This design was run with modified .lib files in place of the original ASAP7 PDK's. Gate delays, capacitances and power were changed (see the excerpt below), so these are not the results of the original ASAP7. The PDK's .lef, .gds and wire RC files are unchanged.

## src/rtl/contactor_sequencer.sv

```systemverilog
// -----------------------------------------------------------------------------
// contactor_sequencer
//
// Command-side controller for the eight-contactor ring (A..H, idx 0..7).
// It takes one open/close command at a time and raises a one-hot close request
// toward the ring interlock. The coil is driven only when the interlock permits.
// The block then waits for debounced auxiliary feedback, bounded by a timeout.
// Coil/feedback disagreement on any channel not currently being switched is
// latched as a fault.
//
// Ports:
//   i_clk, i_rst_n          clock (rising edge), async active-low reset
//   i_cmd_valid/o_cmd_ready command handshake (ready only in IDLE, not while a
//                           response is being pulsed)
//   i_cmd_idx, i_cmd_close  contactor index and direction (1 = close)
//   o_req                   one-hot close request to the interlock
//   i_permit                interlock permits (1 = allowed)
//   i_fb                    raw asynchronous auxiliary contacts
//   o_fb_stable             synchronised + debounced feedback
//   o_coil                  coil drive
//   o_resp_valid/o_resp_code one-cycle response: 00 ok, 01 denied,
//                           10 timeout, 11 discrepancy
//   o_fault, o_fault_idx    latched fault and offending channel
//   i_fault_clr             fault acknowledge (honoured only once feedback is 0)
// -----------------------------------------------------------------------------
module contactor_sequencer #(
  parameter int DEBOUNCE_CYCLES = 16,
  parameter int TIMEOUT_CYCLES  = 1000
) (
  input  logic       i_clk,
  input  logic       i_rst_n,
  input  logic       i_cmd_valid,
  output logic       o_cmd_ready,
  input  logic [2:0] i_cmd_idx,
  input  logic       i_cmd_close,
  output logic [7:0] o_req,
  input  logic [7:0] i_permit,
  input  logic [7:0] i_fb,
  output logic [7:0] o_fb_stable,
  output logic [7:0] o_coil,
  output logic       o_resp_valid,
  output logic [1:0] o_resp_code,
  output logic       o_fault,
  output logic [2:0] o_fault_idx,
  input  logic       i_fault_clr
);

  localparam int TIMER_W = $clog2(TIMEOUT_CYCLES + 1);
  localparam int CNT_W   = (DEBOUNCE_CYCLES > 1) ? $clog2(DEBOUNCE_CYCLES + 1) : 1;

  localparam logic [TIMER_W-1:0] TIMER_LAST = TIMER_W'(TIMEOUT_CYCLES - 1);
  localparam logic [TIMER_W-1:0] TIMER_MAX  = TIMER_W'(TIMEOUT_CYCLES);
  localparam logic [CNT_W-1:0]   CNT_LAST   = CNT_W'(DEBOUNCE_CYCLES - 1);

  localparam logic [1:0] RESP_OK      = 2'b00;
  localparam logic [1:0] RESP_DENIED  = 2'b01;
  localparam logic [1:0] RESP_TIMEOUT = 2'b10;
  localparam logic [1:0] RESP_DISCREP = 2'b11;

  typedef enum logic [2:0] {
    S_IDLE    = 3'd0,
    S_REQ     = 3'd1,
    S_CHECK   = 3'd2,
    S_WAIT_FB = 3'd3,
    S_FAULT   = 3'd4
  } state_t;

  // One-hot decode of a contactor index.
  function automatic logic [7:0] onehot8(input logic [2:0] idx);
    return 8'h01 << idx;
  endfunction

  // Index of the lowest set bit (0 when none are set).
  function automatic logic [2:0] lowest_set(input logic [7:0] v);
    logic [2:0] r;
    r = 3'd0;
    for (int k = 7; k >= 0; k--) begin
      if (v[k]) begin
        r = 3'(k);
      end
    end
    return r;
  endfunction

  // ---------------------------------------------------------------------------
  // Feedback synchroniser and debounce
  // ---------------------------------------------------------------------------
  logic [7:0]       sync1_r;
  logic [7:0]       sync2_r;
  logic [7:0]       stable_r;
  logic [CNT_W-1:0] cnt_r [8];

  // Two-flop synchroniser plus per-bit run-length counter; a bit flips only
  // after DEBOUNCE_CYCLES consecutive samples that differ from the output.
  always_ff @(posedge i_clk or negedge i_rst_n) begin
    if (!i_rst_n) begin
      sync1_r  <= 8'h00;
      sync2_r  <= 8'h00;
      stable_r <= 8'h00;
      for (int k = 0; k < 8; k++) begin
        cnt_r[k] <= {CNT_W{1'b0}};
      end
    end else begin
      sync1_r <= i_fb;
      sync2_r <= sync1_r;
      for (int k = 0; k < 8; k++) begin
        if (sync2_r[k] == stable_r[k]) begin
          cnt_r[k] <= {CNT_W{1'b0}};
        end else if (cnt_r[k] == CNT_LAST) begin
          stable_r[k] <= sync2_r[k];
          cnt_r[k]    <= {CNT_W{1'b0}};
        end else begin
          cnt_r[k] <= cnt_r[k] + CNT_W'(1);
        end
      end
    end
  end

  // ---------------------------------------------------------------------------
  // Command FSM
  // ---------------------------------------------------------------------------
  state_t             state_r,      state_s;
  logic [2:0]         idx_r,        idx_s;
  logic               close_r,      close_s;
  logic [7:0]         req_r,        req_s;
  logic [7:0]         coil_r,       coil_s;
  logic [TIMER_W-1:0] timer_r,      timer_s;
  logic               resp_valid_r, resp_valid_s;
  logic [1:0]         resp_code_r,  resp_code_s;
  logic               fault_r,      fault_s;
  logic [2:0]         fault_idx_r,  fault_idx_s;

  logic [7:0] chk_mask_s;
  logic [7:0] mism_s;
  logic       trip_s;
  logic       cmd_ready_s;

  // Discrepancy monitor: the channel being switched is exempt while a command
  // is in flight, because its coil and feedback legitimately disagree then.
  always_comb begin
    chk_mask_s = 8'hFF;
    if (state_r != S_IDLE) begin
      chk_mask_s = ~onehot8(idx_r);
    end else begin
      chk_mask_s = 8'hFF;
    end
    mism_s = (coil_r ^ stable_r) & chk_mask_s;
    trip_s = (state_r != S_FAULT) && (mism_s != 8'h00);
  end

  // Ready is withheld during the response pulse so acceptance starts one
  // IDLE cycle later.
  assign cmd_ready_s = (state_r == S_IDLE) && !resp_valid_r;

  // Next-state and next-output logic; the discrepancy trip outranks every
  // state action, including a same-cycle timeout.
  always_comb begin
    state_s      = state_r;
    idx_s        = idx_r;
    close_s      = close_r;
    req_s        = 8'h00;
    coil_s       = coil_r;
    timer_s      = timer_r;
    resp_valid_s = 1'b0;
    resp_code_s  = resp_code_r;
    fault_s      = fault_r;
    fault_idx_s  = fault_idx_r;

    if (trip_s) begin
      state_s     = S_FAULT;
      coil_s      = 8'h00;
      fault_s     = 1'b1;
      fault_idx_s = lowest_set(mism_s);
      if (state_r != S_IDLE) begin
        resp_valid_s = 1'b1;
        resp_code_s  = RESP_DISCREP;
      end else begin
        resp_valid_s = 1'b0;
      end
    end else begin
      case (state_r)
        S_IDLE: begin
          if (i_cmd_valid && cmd_ready_s) begin
            idx_s   = i_cmd_idx;
            close_s = i_cmd_close;
            if (i_cmd_close) begin
              req_s = onehot8(i_cmd_idx);
            end else begin
              req_s = 8'h00;
            end
            state_s = S_REQ;
          end else begin
            state_s = S_IDLE;
          end
        end
        S_REQ: begin
          req_s   = req_r;
          state_s = S_CHECK;
        end
        S_CHECK: begin
          if (close_r && !i_permit[idx_r]) begin
            resp_valid_s = 1'b1;
            resp_code_s  = RESP_DENIED;
            state_s      = S_IDLE;
          end else if ((coil_r[idx_r] == close_r) && (stable_r[idx_r] == close_r)) begin
            resp_valid_s = 1'b1;
            resp_code_s  = RESP_OK;
            state_s      = S_IDLE;
          end else begin
            coil_s[idx_r] = close_r;
            timer_s       = {TIMER_W{1'b0}};
            state_s       = S_WAIT_FB;
          end
        end
        S_WAIT_FB: begin
          if (stable_r[idx_r] == close_r) begin
            resp_valid_s = 1'b1;
            resp_code_s  = RESP_OK;
            state_s      = S_IDLE;
          end else if (timer_r >= TIMER_LAST) begin
            timer_s      = TIMER_MAX;
            state_s      = S_FAULT;
            coil_s       = 8'h00;
            fault_s      = 1'b1;
            fault_idx_s  = idx_r;
            resp_valid_s = 1'b1;
            resp_code_s  = RESP_TIMEOUT;
          end else if (timer_r < TIMER_MAX) begin
            timer_s = timer_r + TIMER_W'(1);
          end else begin
            timer_s = TIMER_MAX;
          end
        end
        S_FAULT: begin
          coil_s  = 8'h00;
          fault_s = 1'b1;
          // Leave only once every contactor is confirmed open.
          if (i_fault_clr && (stable_r == 8'h00)) begin
            fault_s = 1'b0;
            state_s = S_IDLE;
          end else begin
            state_s = S_FAULT;
          end
        end
        default: begin
          state_s = S_IDLE;
          coil_s  = 8'h00;
        end
      endcase
    end
  end

  // State and registered-output update; reset drops every coil immediately.
  always_ff @(posedge i_clk or negedge i_rst_n) begin
    if (!i_rst_n) begin
      state_r      <= S_IDLE;
      idx_r        <= 3'd0;
      close_r      <= 1'b0;
      req_r        <= 8'h00;
      coil_r       <= 8'h00;
      timer_r      <= {TIMER_W{1'b0}};
      resp_valid_r <= 1'b0;
      resp_code_r  <= 2'b00;
      fault_r      <= 1'b0;
      fault_idx_r  <= 3'd0;
    end else begin
      state_r      <= state_s;
      idx_r        <= idx_s;
      close_r      <= close_s;
      req_r        <= req_s;
      coil_r       <= coil_s;
      timer_r      <= timer_s;
      resp_valid_r <= resp_valid_s;
      resp_code_r  <= resp_code_s;
      fault_r      <= fault_s;
      fault_idx_r  <= fault_idx_s;
    end
  end

  assign o_cmd_ready  = cmd_ready_s;
  assign o_req        = req_r;
  assign o_fb_stable  = stable_r;
  assign o_coil       = coil_r;
  assign o_resp_valid = resp_valid_r;
  assign o_resp_code  = resp_code_r;
  assign o_fault      = fault_r;
  assign o_fault_idx  = fault_idx_r;

endmodule

```

## config.mk

```make
export PLATFORM = asap7
export DESIGN_NAME = contactor_sequencer
export DESIGN_NICKNAME = d
export VERILOG_FILES = /design/src/rtl/contactor_sequencer.sv
export SDC_FILE = /design/constraint.sdc
export NUM_CORES = 1
export LEC_CHECK = 0
export BC_NLDM_LIB_FILES = /design/modified/asap7sc7p5t_AO_RVT_FF_nldm_211120.lib /design/modified/asap7sc7p5t_INVBUF_RVT_FF_nldm_220122.lib /design/modified/asap7sc7p5t_OA_RVT_FF_nldm_211120.lib /design/modified/asap7sc7p5t_SIMPLE_RVT_FF_nldm_211120.lib /design/modified/asap7sc7p5t_SEQ_RVT_FF_nldm_220123.lib
export BUFFER_PORTS_ARGS = -buffer_cell BUFx4_ASAP7_75t_R
export CORE_ASPECT_RATIO = 0.6
export CORE_MARGIN = 1
export CORE_UTILIZATION = 39
export CORNER = BC
export DETAILED_ROUTE_END_ITERATION = 8
export SETUP_SLACK_MARGIN = 10.0
export SLEW_MARGIN = 20
export SYNTH_ARGS = -nofsm -noshare
export SYNTH_HDL_FRONTEND = slang
export SYNTH_SLANG_ARGS = --single-unit
```

## constraint.sdc

```tcl
# times in ps, capacitances in fF
create_clock -name i_clk -period 450 [get_ports i_clk]
set_clock_uncertainty 10 [all_clocks]
set_input_delay 22.5 -clock i_clk [delete_from_list [all_inputs] [get_ports i_clk]]
set_output_delay 22.5 -clock i_clk [all_outputs]
set_load 10 [all_outputs]
```

## asap7_excerpts/config.mk

```make
# Some lines of asap7/config.mk
# A value set with ?= is a default, which the design's own settings replace.
export DONT_USE_CELLS          = *x1p*_ASAP7* *xp*_ASAP7*
export DONT_USE_CELLS          += SDF* ICG*
export PLACE_DENSITY ?= 0.60
export MIN_ROUTING_LAYER       ?= M2
export MIN_CLK_ROUTING_LAYER   ?= M4
export MAX_ROUTING_LAYER       ?= M7
```

## asap7_excerpts/tech.lef

```lef
# Some lines of asap7/lef/asap7_tech_1x_201209.lef
LAYER M2
  TYPE ROUTING ;
  DIRECTION HORIZONTAL ;
  WIDTH 0.018 ;
  PITCH 0.045 0.036 ;
END M2
LAYER M3
  TYPE ROUTING ;
  DIRECTION VERTICAL ;
  PITCH 0.036 ;
  WIDTH 0.018 ;
END M3
LAYER M4
  TYPE ROUTING ;
  DIRECTION HORIZONTAL ;
  PITCH 0.048 ;
  WIDTH 0.024 ;
END M4
LAYER M5
  TYPE ROUTING ;
  DIRECTION VERTICAL ;
  PITCH 0.048 ;
  WIDTH 0.024 ;
END M5
LAYER M6
  TYPE ROUTING ;
  DIRECTION HORIZONTAL ;
  PITCH 0.064 ;
  WIDTH 0.032 ;
END M6
LAYER M7
  TYPE ROUTING ;
  DIRECTION VERTICAL ;
  PITCH 0.064 ;
  WIDTH 0.032 ;
  TYPE ROUTING ;
  DIRECTION VERTICAL ;
END M7
# Some lines of asap7/lef/asap7sc7p5t_28_R_1x_220121a.lef
SITE asap7sc7p5t
  CLASS CORE ;
  SIZE 0.054 BY 0.270 ;
END asap7sc7p5t
```

## asap7_excerpts/setRC.tcl

```tcl
# Some lines of asap7/setRC.tcl
# kohm/um and fF/um, for estimates until the routed wires are extracted.
set_layer_rc -layer M2 -resistance 4.62311E-02 -capacitance 1.84542E-01
set_layer_rc -layer M3 -resistance 3.63251E-02 -capacitance 1.53955E-01
set_layer_rc -layer M4 -resistance 2.03083E-02 -capacitance 1.89434E-01
set_layer_rc -layer M5 -resistance 1.93005E-02 -capacitance 1.71593E-01
set_layer_rc -layer M6 -resistance 1.18619E-02 -capacitance 1.76146E-01
set_layer_rc -layer M7 -resistance 1.25311E-02 -capacitance 1.47030E-01
set_wire_rc -signal -resistance 3.23151E-02 -capacitance 1.73323E-01
set_wire_rc -clock -resistance 5.13971E-02 -capacitance 1.44549E-01
```

## asap7_excerpts/modified/cells.lib

```liberty
/* modified .lib: these are not the original PDK's values */
/* Excerpt of the modified library that the flow read. It holds, for a selection of cell families,
   the type with the most total area after synthesis (run 1). It also covers part of the worst setup
   path after layout (run 1). Some of that path's arcs have their delay table, with only the index
   points near the path's slews and loads. Of an arc's conditions, only those that set its delay on
   the path are kept. Further tables are examples, with their first few index points only. All files
   have the units and conditions of the first. Other cells, attributes and tables are omitted. */
/* /design/modified/asap7sc7p5t_AO_RVT_FF_nldm_211120.lib (modified) */
library (asap7sc7p5t_AO_RVT_FF_nldm_211120) {
  delay_model : table_lookup;
  capacitive_load_unit (1,ff);
  leakage_power_unit : "1pW";
  time_unit : "1ps";
  voltage_unit : "1V";
  nom_voltage : 0.77;
  lu_table_template (delay_template_7x7_x1) {
    variable_1 : input_net_transition;
    variable_2 : total_output_net_capacitance;
  }
  cell (AO21x1_ASAP7_75t_R) {
    area : 0.08748;
    leakage_power () {
      value : 188.635;
    }
    pin (Y) {
      direction : output;
      function : "(A1 * A2) + (B)";
    }
    pin (A1) {
      direction : input;
      capacitance : 0.706809;
    }
    pin (A2) {
      direction : input;
      capacitance : 0.722957;
    }
    pin (B) {
      direction : input;
      capacitance : 0.723288;
    }
  }
  cell (AO221x1_ASAP7_75t_R) {
    area : 0.1458;
    pin (Y) {
      direction : output;
      function : "(A1 * A2) + (B1 * B2) + (C)";
      timing () {
        related_pin : "A1";
        timing_sense : positive_unate;
        timing_type : combinational;
        when : "(A2 * B1 * !B2 * !C)";
        cell_fall (delay_template_7x7_x1) {
          index_1 ("20, 40, 80");
          index_2 ("1.44, 2.88");
          values ( \
            "26.9207, 31.3751", \
            "29.7477, 34.3023", \
            "33.9347, 38.6135" \
          );
        }
      }
    }
    pin (A1) {
      direction : input;
      capacitance : 0.597814;
    }
    pin (A2) {
      direction : input;
      capacitance : 0.558842;
    }
    pin (B1) {
      direction : input;
      capacitance : 0.650296;
    }
    pin (B2) {
      direction : input;
      capacitance : 0.612848;
    }
    pin (C) {
      direction : input;
      capacitance : 0.60923;
    }
  }
}
/* /design/modified/asap7sc7p5t_INVBUF_RVT_FF_nldm_220122.lib (modified) */
library (asap7sc7p5t_INVBUF_RVT_FF_nldm_211120) {
  lu_table_template (delay_template_7x7_x1) {
    variable_1 : input_net_transition;
    variable_2 : total_output_net_capacitance;
  }
  cell (BUFx2_ASAP7_75t_R) {
    area : 0.0729;
    leakage_power () {
      value : 120.03;
    }
    pin (Y) {
      direction : output;
      function : "A";
    }
    pin (A) {
      direction : input;
      capacitance : 0.455863;
    }
  }
  cell (BUFx3_ASAP7_75t_R) {
    area : 0.08748;
    pin (Y) {
      direction : output;
      function : "A";
      timing () {
        related_pin : "A";
        timing_sense : positive_unate;
        timing_type : combinational;
        cell_fall (delay_template_7x7_x1) {
          index_1 ("5, 10, 20");
          index_2 ("5.76, 11.52");
          values ( \
            "16.007, 20.6608", \
            "17.5671, 22.2227", \
            "20.5601, 25.2281" \
          );
        }
      }
    }
    pin (A) {
      direction : input;
      capacitance : 0.547875;
    }
  }
  cell (INVx1_ASAP7_75t_R) {
    area : 0.04374;
    leakage_power () {
      value : 64.2539;
    }
    pin (Y) {
      direction : output;
      function : "!A";
      timing () {
        related_pin : "A";
        timing_sense : negative_unate;
        timing_type : combinational;
        cell_rise (delay_template_7x7_x1) {
          index_1 ("5, 10");
          index_2 ("0.72, 1.44");
          values ( \
            "7.31025, 10.0899", \
            "9.39056, 12.4568" \
          );
        }
      }
    }
    pin (A) {
      direction : input;
      capacitance : 0.64953;
    }
  }
}
/* /design/modified/asap7sc7p5t_OA_RVT_FF_nldm_211120.lib (modified) */
library (asap7sc7p5t_OA_RVT_FF_nldm_211120) {
  lu_table_template (delay_template_7x7_x1) {
    variable_1 : input_net_transition;
    variable_2 : total_output_net_capacitance;
  }
  cell (OA21x2_ASAP7_75t_R) {
    area : 0.10206;
    leakage_power () {
      value : 125.497;
    }
    pin (Y) {
      direction : output;
      function : "(A1 * B) + (A2 * B)";
    }
    pin (A1) {
      direction : input;
      capacitance : 0.457584;
    }
    pin (A2) {
      direction : input;
      capacitance : 0.479883;
    }
    pin (B) {
      direction : input;
      capacitance : 0.470878;
    }
  }
  cell (OAI22x1_ASAP7_75t_R) {
    area : 0.1458;
    pin (Y) {
      direction : output;
      function : "(!A1 * !A2) + (!B1 * !B2)";
      timing () {
        related_pin : "A2";
        timing_sense : negative_unate;
        timing_type : combinational;
        when : "(!A1 * B1 * !B2)";
        cell_rise (delay_template_7x7_x1) {
          index_1 ("5, 10");
          index_2 ("0.72, 1.44");
          values ( \
            "6.41556, 8.16925", \
            "7.71717, 9.43184" \
          );
        }
      }
    }
    pin (A1) {
      direction : input;
      capacitance : 0.886254;
    }
    pin (A2) {
      direction : input;
      capacitance : 0.988041;
    }
    pin (B1) {
      direction : input;
      capacitance : 0.817249;
    }
    pin (B2) {
      direction : input;
      capacitance : 0.924452;
    }
  }
}
/* /design/modified/asap7sc7p5t_SIMPLE_RVT_FF_nldm_211120.lib (modified) */
library (asap7sc7p5t_SIMPLE_RVT_FF_nldm_250407) {
  lu_table_template (delay_template_7x7) {
    variable_1 : input_net_transition;
    variable_2 : total_output_net_capacitance;
  }
  power_lut_template (power_template_7x7) {
    variable_1 : input_transition_time;
    variable_2 : total_output_net_capacitance;
  }
  cell (AND3x1_ASAP7_75t_R) {
    area : 0.08748;
    cell_leakage_power : 85.7615;
    leakage_power () {
      value : 85.7615;
    }
    pin (Y) {
      direction : output;
      function : "(A * B * C)";
      timing () {
        related_pin : "A";
        timing_sense : positive_unate;
        timing_type : combinational;
        cell_rise (delay_template_7x7) {
          index_1 ("5, 10, 20");
          index_2 ("0.72, 1.44");
          values ( \
            "14.7516, 17.1492", \
            "15.9277, 18.3119", \
            "18.2589, 20.6556" \
          );
        }
      }
      internal_power () {
        related_pin : "C";
        rise_power (power_template_7x7) {
          index_1 ("5, 10");
          index_2 ("0.72, 1.44");
          values ( \
            "0.60837, 0.624891", \
            "0.590431, 0.606774" \
          );
        }
      }
    }
    pin (A) {
      direction : input;
      capacitance : 0.581457;
    }
    pin (B) {
      direction : input;
      capacitance : 0.545078;
    }
    pin (C) {
      direction : input;
      capacitance : 0.574421;
    }
  }
  cell (NAND2x1_ASAP7_75t_R) {
    area : 0.08748;
    cell_leakage_power : 154.078;
    leakage_power () {
      value : 154.078;
    }
    pin (Y) {
      direction : output;
      function : "(!A) + (!B)";
    }
    pin (A) {
      direction : input;
      capacitance : 1.13293;
    }
    pin (B) {
      direction : input;
      capacitance : 1.13458;
    }
  }
  cell (NAND3x2_ASAP7_75t_R) {
    area : 0.2916;
    pin (Y) {
      direction : output;
      function : "(!A) + (!B) + (!C)";
      timing () {
        related_pin : "C";
        timing_sense : negative_unate;
        timing_type : combinational;
        cell_rise (delay_template_7x7) {
          index_1 ("40, 80");
          index_2 ("5.76, 11.52, 23.04, 46.08");
          values ( \
            "39.4384, 50.6136, 71.8273, 113.876", \
            "53.3237, 67.6327, 91.0151, 133.136" \
          );
        }
      }
    }
    pin (A) {
      direction : input;
      capacitance : 3.03565;
    }
    pin (B) {
      direction : input;
      capacitance : 2.96199;
    }
    pin (C) {
      direction : input;
      capacitance : 2.74817;
    }
  }
  cell (NOR2x1_ASAP7_75t_R) {
    area : 0.08748;
    cell_leakage_power : 57.7999;
    leakage_power () {
      value : 57.7999;
    }
    pin (Y) {
      direction : output;
      function : "(!A * !B)";
      timing () {
        related_pin : "A";
        timing_sense : negative_unate;
        timing_type : combinational;
        cell_rise (delay_template_7x7) {
          index_1 ("5, 10, 20");
          index_2 ("0.72, 1.44");
          values ( \
            "6.72714, 8.60009", \
            "7.93548, 9.86821", \
            "9.49221, 11.7966" \
          );
        }
      }
    }
    pin (A) {
      direction : input;
      capacitance : 0.958707;
    }
    pin (B) {
      direction : input;
      capacitance : 0.971687;
    }
  }
  cell (OR2x2_ASAP7_75t_R) {
    area : 0.08748;
    cell_leakage_power : 128.159;
    leakage_power () {
      value : 128.159;
    }
    pin (Y) {
      direction : output;
      function : "(A) + (B)";
    }
    pin (A) {
      direction : input;
      capacitance : 0.57986;
    }
    pin (B) {
      direction : input;
      capacitance : 0.577762;
    }
  }
  cell (OR4x2_ASAP7_75t_R) {
    area : 0.11664;
    pin (Y) {
      direction : output;
      function : "(A) + (B) + (C) + (D)";
      timing () {
        related_pin : "B";
        timing_sense : positive_unate;
        timing_type : combinational;
        cell_fall (delay_template_7x7) {
          index_1 ("20, 40");
          index_2 ("5.76, 11.52");
          values ( \
            "64.6751, 78.0828", \
            "71.5901, 85.052" \
          );
        }
      }
    }
    pin (A) {
      direction : input;
      capacitance : 0.663523;
    }
    pin (B) {
      direction : input;
      capacitance : 0.62011;
    }
    pin (C) {
      direction : input;
      capacitance : 0.6178;
    }
    pin (D) {
      direction : input;
      capacitance : 0.636012;
    }
  }
  cell (TIEHIx1_ASAP7_75t_R) {
    area : 0.04374;
    cell_leakage_power : 1.62591;
    leakage_power () {
      value : 1.62591;
    }
    pin (H) {
      direction : output;
      function : "1";
    }
  }
  cell (XOR2x2_ASAP7_75t_R) {
    area : 0.16038;
    cell_leakage_power : 184.532;
    leakage_power () {
      value : 184.532;
    }
    pin (Y) {
      direction : output;
      function : "(A * !B) + (!A * B)";
      timing () {
        related_pin : "A";
        timing_sense : non_unate;
        timing_type : combinational;
        cell_rise (delay_template_7x7) {
          index_1 ("5, 10");
          index_2 ("1.44, 2.88");
          values ( \
            "26.5221, 29.4904", \
            "28.2068, 31.1799" \
          );
        }
      }
      internal_power () {
        related_pin : "B";
        rise_power (power_template_7x7) {
          index_1 ("5, 10, 20");
          index_2 ("1.44, 2.88");
          values ( \
            "1.64087, 1.65801", \
            "1.62534, 1.64594", \
            "1.61654, 1.63586" \
          );
        }
      }
    }
    pin (A) {
      direction : input;
      capacitance : 1.01574;
    }
    pin (B) {
      direction : input;
      capacitance : 1.10337;
    }
  }
}
/* /design/modified/asap7sc7p5t_SEQ_RVT_FF_nldm_220123.lib (modified) */
library (asap7sc7p5t_SEQ_RVT_FF_nldm_220123) {
  lu_table_template (delay_template_7x7) {
    variable_1 : input_net_transition;
    variable_2 : total_output_net_capacitance;
  }
  power_lut_template (passive_power_template_7x1) {
    variable_1 : input_transition_time;
  }
  cell (DFFASRHQNx1_ASAP7_75t_R) {
    area : 0.37908;
    leakage_power () {
      value : 318.421;
    }
    pin (QN) {
      direction : output;
      function : "IQN";
      timing () {
        related_pin : "CLK";
        timing_sense : non_unate;
        timing_type : rising_edge;
        cell_fall (delay_template_7x7) {
          index_1 ("20, 40");
          index_2 ("2.88, 5.76");
          values ( \
            "76.1377, 90.4877", \
            "82.3027, 96.6643" \
          );
        }
      }
    }
    pin (CLK) {
      direction : input;
      capacitance : 0.503152;
      internal_power () {
        when : "(!D * !RESETN * !SETN * !QN)";
        rise_power (passive_power_template_7x1) {
          index_1 ("5, 10, 20");
          values ( \
            "0.31443, 0.30988, 0.305474" \
          );
        }
      }
    }
    pin (D) {
      direction : input;
      capacitance : 0.623429;
    }
    pin (RESETN) {
      direction : input;
      capacitance : 0.802909;
    }
    pin (SETN) {
      direction : input;
      capacitance : 1.16446;
    }
    ff (IQN,IQNN) {
      clear : "!SETN";
      clocked_on : "CLK";
      next_state : "!D";
      preset : "!RESETN";
    }
  }
}
```

(results with the modified .lib)
---- Use of the excerpt's cells after synthesis (run 1) ----
cells by type
  cell type                      count  total area (um^2)
  DFFASRHQNx1                    104    39.424
  AND3x1                         48     4.199
  XOR2x2                         22     3.528
  INVx1                          75     3.280
  NAND2x1                        34     2.974
  NOR2x1                         32     2.799
  OA21x2                         26     2.654
  AO21x1                         26     2.274
  OR2x2                          20     1.750
  AO221x1                        8      1.166
  BUFx2                          16     1.166
  OAI22x1                        7      1.021
  NAND3x2                        1      0.292
  OR4x2                          1      0.117
  BUFx3                          1      0.087
  TIEHIx1                        1      0.044
  types not in the excerpt (23)  145    16.738
  total                          567    83.514

---- Slew, load and delay along the final worst setup path (run 1) ----
Extracted parasitics: loads include the wires, and delays are computed at the effective capacitance, not at the whole load.
launch
  path type ............................... register -> register
  launch clock arrival .................... 47.2 ps
arcs
  cell type    arc        edges         input wire delay (ps)  input slew (ps)  output load (fF)  arc delay (ps)
  DFFASRHQNx1  CLK to QN  rise to fall  0.0                    22.2             3.39              79.3
  NAND3x2      C to Y     fall to rise  0.3                    44.7             11.74             51.6
  NAND2x2      B to Y     rise to fall  4.4                    71.9             3.90              22.5
  AO221x1      A1 to Y    fall to fall  0.4                    32.9             2.61              32.2
  OR4x2        B to Y     fall to fall  0.4                    20.0             7.05              67.3
  OR5x1        B to Y     fall to fall  0.7                    42.8             0.60              54.0
  BUFx3        A to Y     fall to fall  0.0                    17.1             6.41              19.7
  OR2x2        B to Y     fall to fall  1.3                    15.0             1.61              30.4
  OA21x2       A2 to Y    fall to fall  0.2                    13.8             1.06              16.3
  OAI22x1      A2 to Y    fall to rise  0.1                    6.5              0.76              6.9
at the end point
  arrival time ............................ 435.3 ps
  required time ........................... 472.3 ps
  setup slack ............................. 36.9 ps

(results with the modified .lib)
==> flow_summary_export.csv, run 1 <==
group,metric,value,unit
outcome,status,"finished with violations",
outcome,violations,"negative hold slack",
logic_synthesis,synthDistinctLibCells,39,
grt,grt_first_pass_wirelength,2800,um
sta,whs,-0.398,ps
floorplanning,die_h,13.3,um
critical_path,cp-start-kind,"register",
critical_path,cp-end-kind,"register",
critical_path,cp.arrival,435,ps
sta,setup_violations,0,
drt,first_iter_violations,173,
logic_synthesis,synth_area_per_cell,0.147,um^2
clocking,clk_latency,50,ps
finish,nFillCells,1053,
drt,drc,0,
clocking,cts_buffer_depth,2,
critical_path,required,472,ps
logic_synthesis,synthCells,567,
grt,grt_usage,7.74,%
floorplanning,die_w,20.9,um
clocking,cts_tree,"done",
floorplanning,placementRows,41,
power_and_ir_drop,ir_drop,5.53,mV
finish,fin_nets,809,
critical_path,worstPathMaxFanout,9,
placement,dp_hpwl,1280,um
floorplanning,start_util,40.0,%
grt,grt_overflow_total,0,
clocking,cts_resized,0,
sta,rsz0062_at_grt,"false",
job,maxCapViolCount,0,
sta,tightestPinTransition,233,ps
clocking,htreeDepth,3,
floorplanning,dieArea,279,um^2
finish,fin_util,48.6,%
sta,fin_crit,413,ps
logic_synthesis,ys_ff_latch,104,
floorplanning,io_pins,56,
placement,port_buffers,55,
logic_synthesis,yosys_warnings,1,
sta,slew_headroom,27.2,%
grt,grt_pass1_vias,5623,
drt,wl_per_cell,2.01,um
grt,grt_max_degree,68,
clocking,cts_made_buffers,9,
critical_path,reg2reg_slack,37,ps
logic_synthesis,synth-async-reset-ratio,100,%
logic_synthesis,ys_seq_area_share,47.2,%
power_and_ir_drop,leakage,78.1,nW
sta,slew_violations,0,
sta,post-route-period-util,91.8,%
sta,fmax,2.42,GHz
drt,vias_per_cell,7.06,
drt,wirelength,1750,um
critical_path,worstSetupPathType,"register to register",
clocking,cts-root-buf,"BUFx4",
drt,ant_nets,0,
clocking,cts_sinks,104,
placement,place_ws,43.0,ps
logic_synthesis,mappedNetlistArea,83.5,um^2
floorplanning,coreArea,209,um^2
sta,fin_setup_tns,0,ps
sta,hold_viol,2,
power_and_ir_drop,power_density,17000,nW/um^2
hold_path,worst_hold_path_type,"primary input to register",
finish,drive_above_1_share,32.4,%
placement,gp_congestion,0.595,
logic_synthesis,ys.flop_type,"DFFASRHQNx1",
finish,area_growth,21.4,%
drt,first_pass_iters,4,
clocking,clk_pin_slew,26,ps
sta,finalWorstSetupSlack,36.9,ps
finish,diodes,0,
drt,route.vias.total,6152,
==> through the flow <==
step / instance area, um^2 / hold slack [ps] / instances / total power, mW
4_1_cts: 101 / 0.205 / 871 / 1.73
2_1_floorplan: 88.0 / -12.7 / 670 / 1.33
5_1_grt: 101 / 0.0927 / 872 / 1.78
3_5_place_dp: 95.5 / 13.8 / 801 / 1.48
6_report: 101 / -0.398 / 872 / 1.73
3_3_place_gp: 95.5 / 13.8 / 801 / 1.48
==> layout make-up <==
type	count	area (um^2)	share of cell area [%]
Inverter	75	3.28	3.24
Clock buffer	10	1.06	1.05
Timing Repair Buffer	123	10.8	10.6
Sequential cell	104	39.4	38.9
Clock inverter	6	0.802	0.791
Multi-Input combinational cell	368	39.1	38.6
Tie cell	104	4.55	4.49
Tap cell	82	2.39	2.36
==> kinds of logic after synthesis <==
group | synth area share [%]
AND/OR/NAND/NOR | 23.0
AO/OA/AOI/OAI | 18.8
XOR/XNOR | 4.99
flip-flops | 47.2
other | 0.0524
buffers and inverters | 5.92
==> worst max-delay path, stage by stage (launching register included) <==
cell and delay [ps]:
DFFASRHQNx1 79, NAND3x2 52, NAND2x2 23, AO221x1 32, OR4x2 67, OR5x1 54, BUFx3 20, OR2x2 30
OA21x2 16, OAI22x1 7
==> worst paths after layout <==
path | startpoint | end | depth (start not counted)
max | state_r[0]$_DFFE_PN0P_ | timer_r[2]$_DFFE_PN0P_ | 9
min | i_fault_clr | o_fault$_DFFE_PN0P_ | 4
max reg2reg | state_r[0]$_DFFE_PN0P_ | timer_r[2]$_DFFE_PN0P_ | 9
min reg2reg | sync1_r[2]$_DFF_PN0_ | sync2_r[2]$_DFF_PN0_ | 1
max in group asynchronous | i_rst_n | timer_r[9]$_DFFE_PN0P_ | 6
min in group asynchronous | i_rst_n | cnt_r[9]$_DFF_PN0_ | 5
==> report_power, final <==
group / switching, mW / internal (mW) / leakage, nW / total (mW)
clock: 0.127 / 0.0966 / 2.13 / 0.223
combinational: 0.563 / 0.588 / 57.4 / 1.15
sequential: 0.0517 / 0.302 / 18.6 / 0.354
==> synth_stat cells, types with 3 or more instances <==
library cell | n | area [um^2]
XOR2x2 | 22 | 3.53
OR2x2 | 20 | 1.75
DFFASRHQNx1 | 104 | 39.4
OAI22x1 | 7 | 1.02
INVx1 | 75 | 3.28
AND4x1 | 6 | 0.612
AOI22x1 | 7 | 1.02
OAI21x1 | 17 | 1.98
NOR2x1 | 32 | 2.80
XNOR2x2 | 4 | 0.642
OR3x1 | 20 | 1.75
AOI21x1 | 12 | 1.40
OA211x2 | 4 | 0.467
AO32x1 | 12 | 1.40
AND5x1 | 3 | 0.350
NAND2x1 | 34 | 2.97
AND3x1 | 48 | 4.20
OA21x2 | 26 | 2.65
AOI221x1 | 5 | 1.02
AND2x2 | 33 | 2.89
BUFx2 | 16 | 1.17
AO21x1 | 26 | 2.27
AO221x1 | 8 | 1.17
OR4x1 | 8 | 0.816
==> state kept, by name, indices dropped and copies added, names as in the netlist, 2 cells and up <==
signal	count
state_r	3
o_fault_idx	3
o_coil	8
o_resp_code	2
cnt_r	40
idx_r	3
sync1_r	8
o_req	8
timer_r	10
sync2_r	8
o_fb_stable	8
==> placed cells by master, fill, tap and decap left out, types with 3 or more instances in the layout <==
cell type      n
AND2x2        33
AND3x1        48
AND4x1         6
AND5x1         3
AO21x1        26
AO221x1        8
AO32x1        12
AOI21x1       12
AOI221x1       5
AOI22x1        7
BUFx2         55
BUFx3         13
BUFx4         64
DFFASRHQNx1  104
INVx1         75
INVx5          3
NAND2x1       34
NOR2x1        32
OA211x2        4
OA21x2        26
OAI21x1       17
OAI22x1        7
OR2x2         20
OR3x1         20
OR4x1          8
TIEHIx1      104
XNOR2x2        4
XOR2x2        22
==> metal layers <==
layer | GRT usage (%) | wire, um | vias up
M1 | - | - | 2264
M2 | 20.2 | 743 | 3480
M3 | 14.1 | 806 | 365
M4 | 2.24 | 161 | 41
M5 | 1.62 | 37 | 2
M6 | 0 | 0 | 0
M7 | 0 | 0 | -
==> repair_timing <==
item / 4_1_cts / 5_1_grt
hold endpoints to repair: 124 / 1
hold buffers: 54 / 1
setup buffers: 0 / 0
Note: power is estimated with default switching activity, not from simulation.
==> inputs of run 2 (changes only) <==
- CORE_MARGIN: 1 -> 2
(results with the modified .lib)
==> run 2 against run 1 <==
The run now ends clean. Sequential power barely moved. Via count rose by 1.1%. Sequential share of layout area is 0.089 points lower. Combinational power is essentially flat. Final area is 0.23% higher. Final cell count is 0.46% higher. First-iteration DRC count fell by 29%. Largest power group unchanged.
==> flow_summary_export.csv, run 2 (synthesized netlist as in run 1, its figures left out) <==
group,metric,value,unit
outcome,status,"finished clean",
finish,drive_above_1_share,32.7,%
finish,largest_register_ffs,40,
drt,drc,0,
sta,rsz0062_at_grt,"false",
clocking,cts-root-buf,"BUFx4",
critical_path,worstSetupPathType,"register to register",
finish,reg_top3,"cnt_r (40), timer_r (10)",
drt,vias_per_cell,7.10,
power_and_ir_drop,ir_drop,6.10,mV
floorplanning,io_pins,56,
finish,fin_nets,813,
floorplanning,coreArea,208,um^2
critical_path,worstPathMaxFanout,9,
placement,dp_hpwl,1350,um
sta,setup_violations,0,
grt,grt_overflow_total,0,
power_and_ir_drop,power_density,16900,nW/um^2
grt,grt_use_m3,11.3,%
clocking,htreeDepth,3,
drt,wirelength,1820,um
clocking,cts_tree,"done",
drt,first_pass_iters,4,
grt,grt_pass1_vias,5540,
drt,ant_nets,0,
floorplanning,die_w,22.9,um
grt,grt_max_degree,76,
placement,port_buffers,55,
power_and_ir_drop,leakage,78.5,nW
grt,grt_usage,6.29,%
sta,slew_violations,0,
clocking,cts_sinks,104,
finish,area_growth,21.7,%
critical_path,cp-end-kind,"register",
critical_path,cp-start-kind,"register",
clocking,cts_made_buffers,9,
sta,post-route-period-util,91.7,%
critical_path,cp.arrival,433,ps
clocking,clk_pin_slew,23,ps
grt,use_m4,2.78,%
drt,first_iter_violations,123,
finish,seq_area,39.4,um^2
floorplanning,die_h,15.3,um
floorplanning,dieArea,351,um^2
drt,wl_per_cell,2.08,um
grt,use_m2,15.4,%
critical_path,cp_slowest_cell,"DFFASRHQNx1",
floorplanning,placementRows,41,
clocking,cts_buffer_depth,2,
critical_path,max_stage_delay,79,ps
clocking,clk_latency,49,ps
critical_path,required,470,ps
finish,mostFrequentLayoutCells,"104 x DFFASRHQNx1, 104 x TIEHIx1, 75 x INVx1, 65 x BUFx4, 56 x BUFx2",
hold_path,worst_hold_path_type,"primary input to register",
sta,fin_setup_tns,0,ps
critical_path,path_cells,"NAND3x2, NAND2x2, AO221x1, OR4x2, OR5x1, BUFx3, OR2x2, OA21x2, OAI22x1",
finish,fin_util,48.8,%
sta,hold_viol,0,
floorplanning,start_util,40.1,%
sta,fin_crit,413,ps
sta,slew_headroom,23.8,%
grt,top_usage_layer,"M2",
placement,gp_congestion,0.593,
sta,fmax,2.42,GHz
grt,grt_first_pass_wirelength,2870,um
drt,route.vias.total,6220,
finish,multiInputGateArea,39.1,um^2
finish,diodes,0,
sta,tightestPinTransition,244,ps
finish,regMostFlops,"cnt_r",
clocking,cts_resized,0,
critical_path,path_buf_inv,1,
job,maxCapViolCount,0,
critical_path,cp_top_family,"simple AND/OR/NAND/NOR gates",
finish,nFillCells,1056,
[run 2: layout make-up]
type                    instances  share of cell area [%]
flip-flops and latches        104                    38.8
clock inverters                 6                   0.732
repair buffers                127                    10.9
multi-input cells             368                    38.5
inverters                      75                    3.23
well taps                      82                    2.35
clock buffers                  10                    1.00
tie cells                     104                    4.48
[run 2: path summary, 6_finish.rpt]
kind	from	to	cells after the start	slack, ps
setup reg to reg	state_r[0]$_DFFE_PN0P_	timer_r[2]$_DFFE_PN0P_	9	37
min in group asynchronous	i_rst_n	o_coil[5]$_DFFE_PN0P_	5	12
hold / removal	i_cmd_idx[1]	o_req[0]$_DFFE_PN0P_	4	2
setup / recovery	state_r[0]$_DFFE_PN0P_	timer_r[2]$_DFFE_PN0P_	9	37
hold reg to reg	sync1_r[7]$_DFF_PN0_	sync2_r[7]$_DFF_PN0_	1	38
max in group asynchronous	i_rst_n	cnt_r[9]$_DFF_PN0_	6	349
[run 2: worst register-to-register path, stage delays in order, from the launching register on]
cell and delay (ps):
DFFASRHQNx1 79, NAND3x2 52, NAND2x2 24, AO221x1 32, OR4x2 67, OR5x1 55
BUFx3 20, OR2x2 31, OA21x2 16, OAI22x1 7
[run 2: layer usage]
layer,wire length [um],share of wire [%]
M4,191,10
M2,776,43
M6,0,0
M7,0,0
M5,43,2.4
M3,811,45
[run 2: repair_timing]
item | CTS | global route
endpoints found under the hold margin | 126 | 1
hold buffers | 55 | 1
setup buffers | 0 | 0
[run 2: stage by stage]
stage	worst slack [ps]	power, mW	hold slack [ps]	cell area (um^2)	instances
floorplan	65.9	1.33	-12.7	88.0	670
global placement	52.1	1.48	13.8	95.8	804
detailed placement	46.6	1.49	13.8	95.8	804
CTS	41.7	1.72	0.188	102	875
global route	30.0	1.77	0.148	102	876
finish	37.2	1.72	2.06	102	876
[run 2: power by group]
part           total [mW]  switching (mW)  internal, mW
Combinational        1.16           0.567         0.590
Clock               0.209           0.120        0.0890
Sequential          0.354          0.0515         0.302
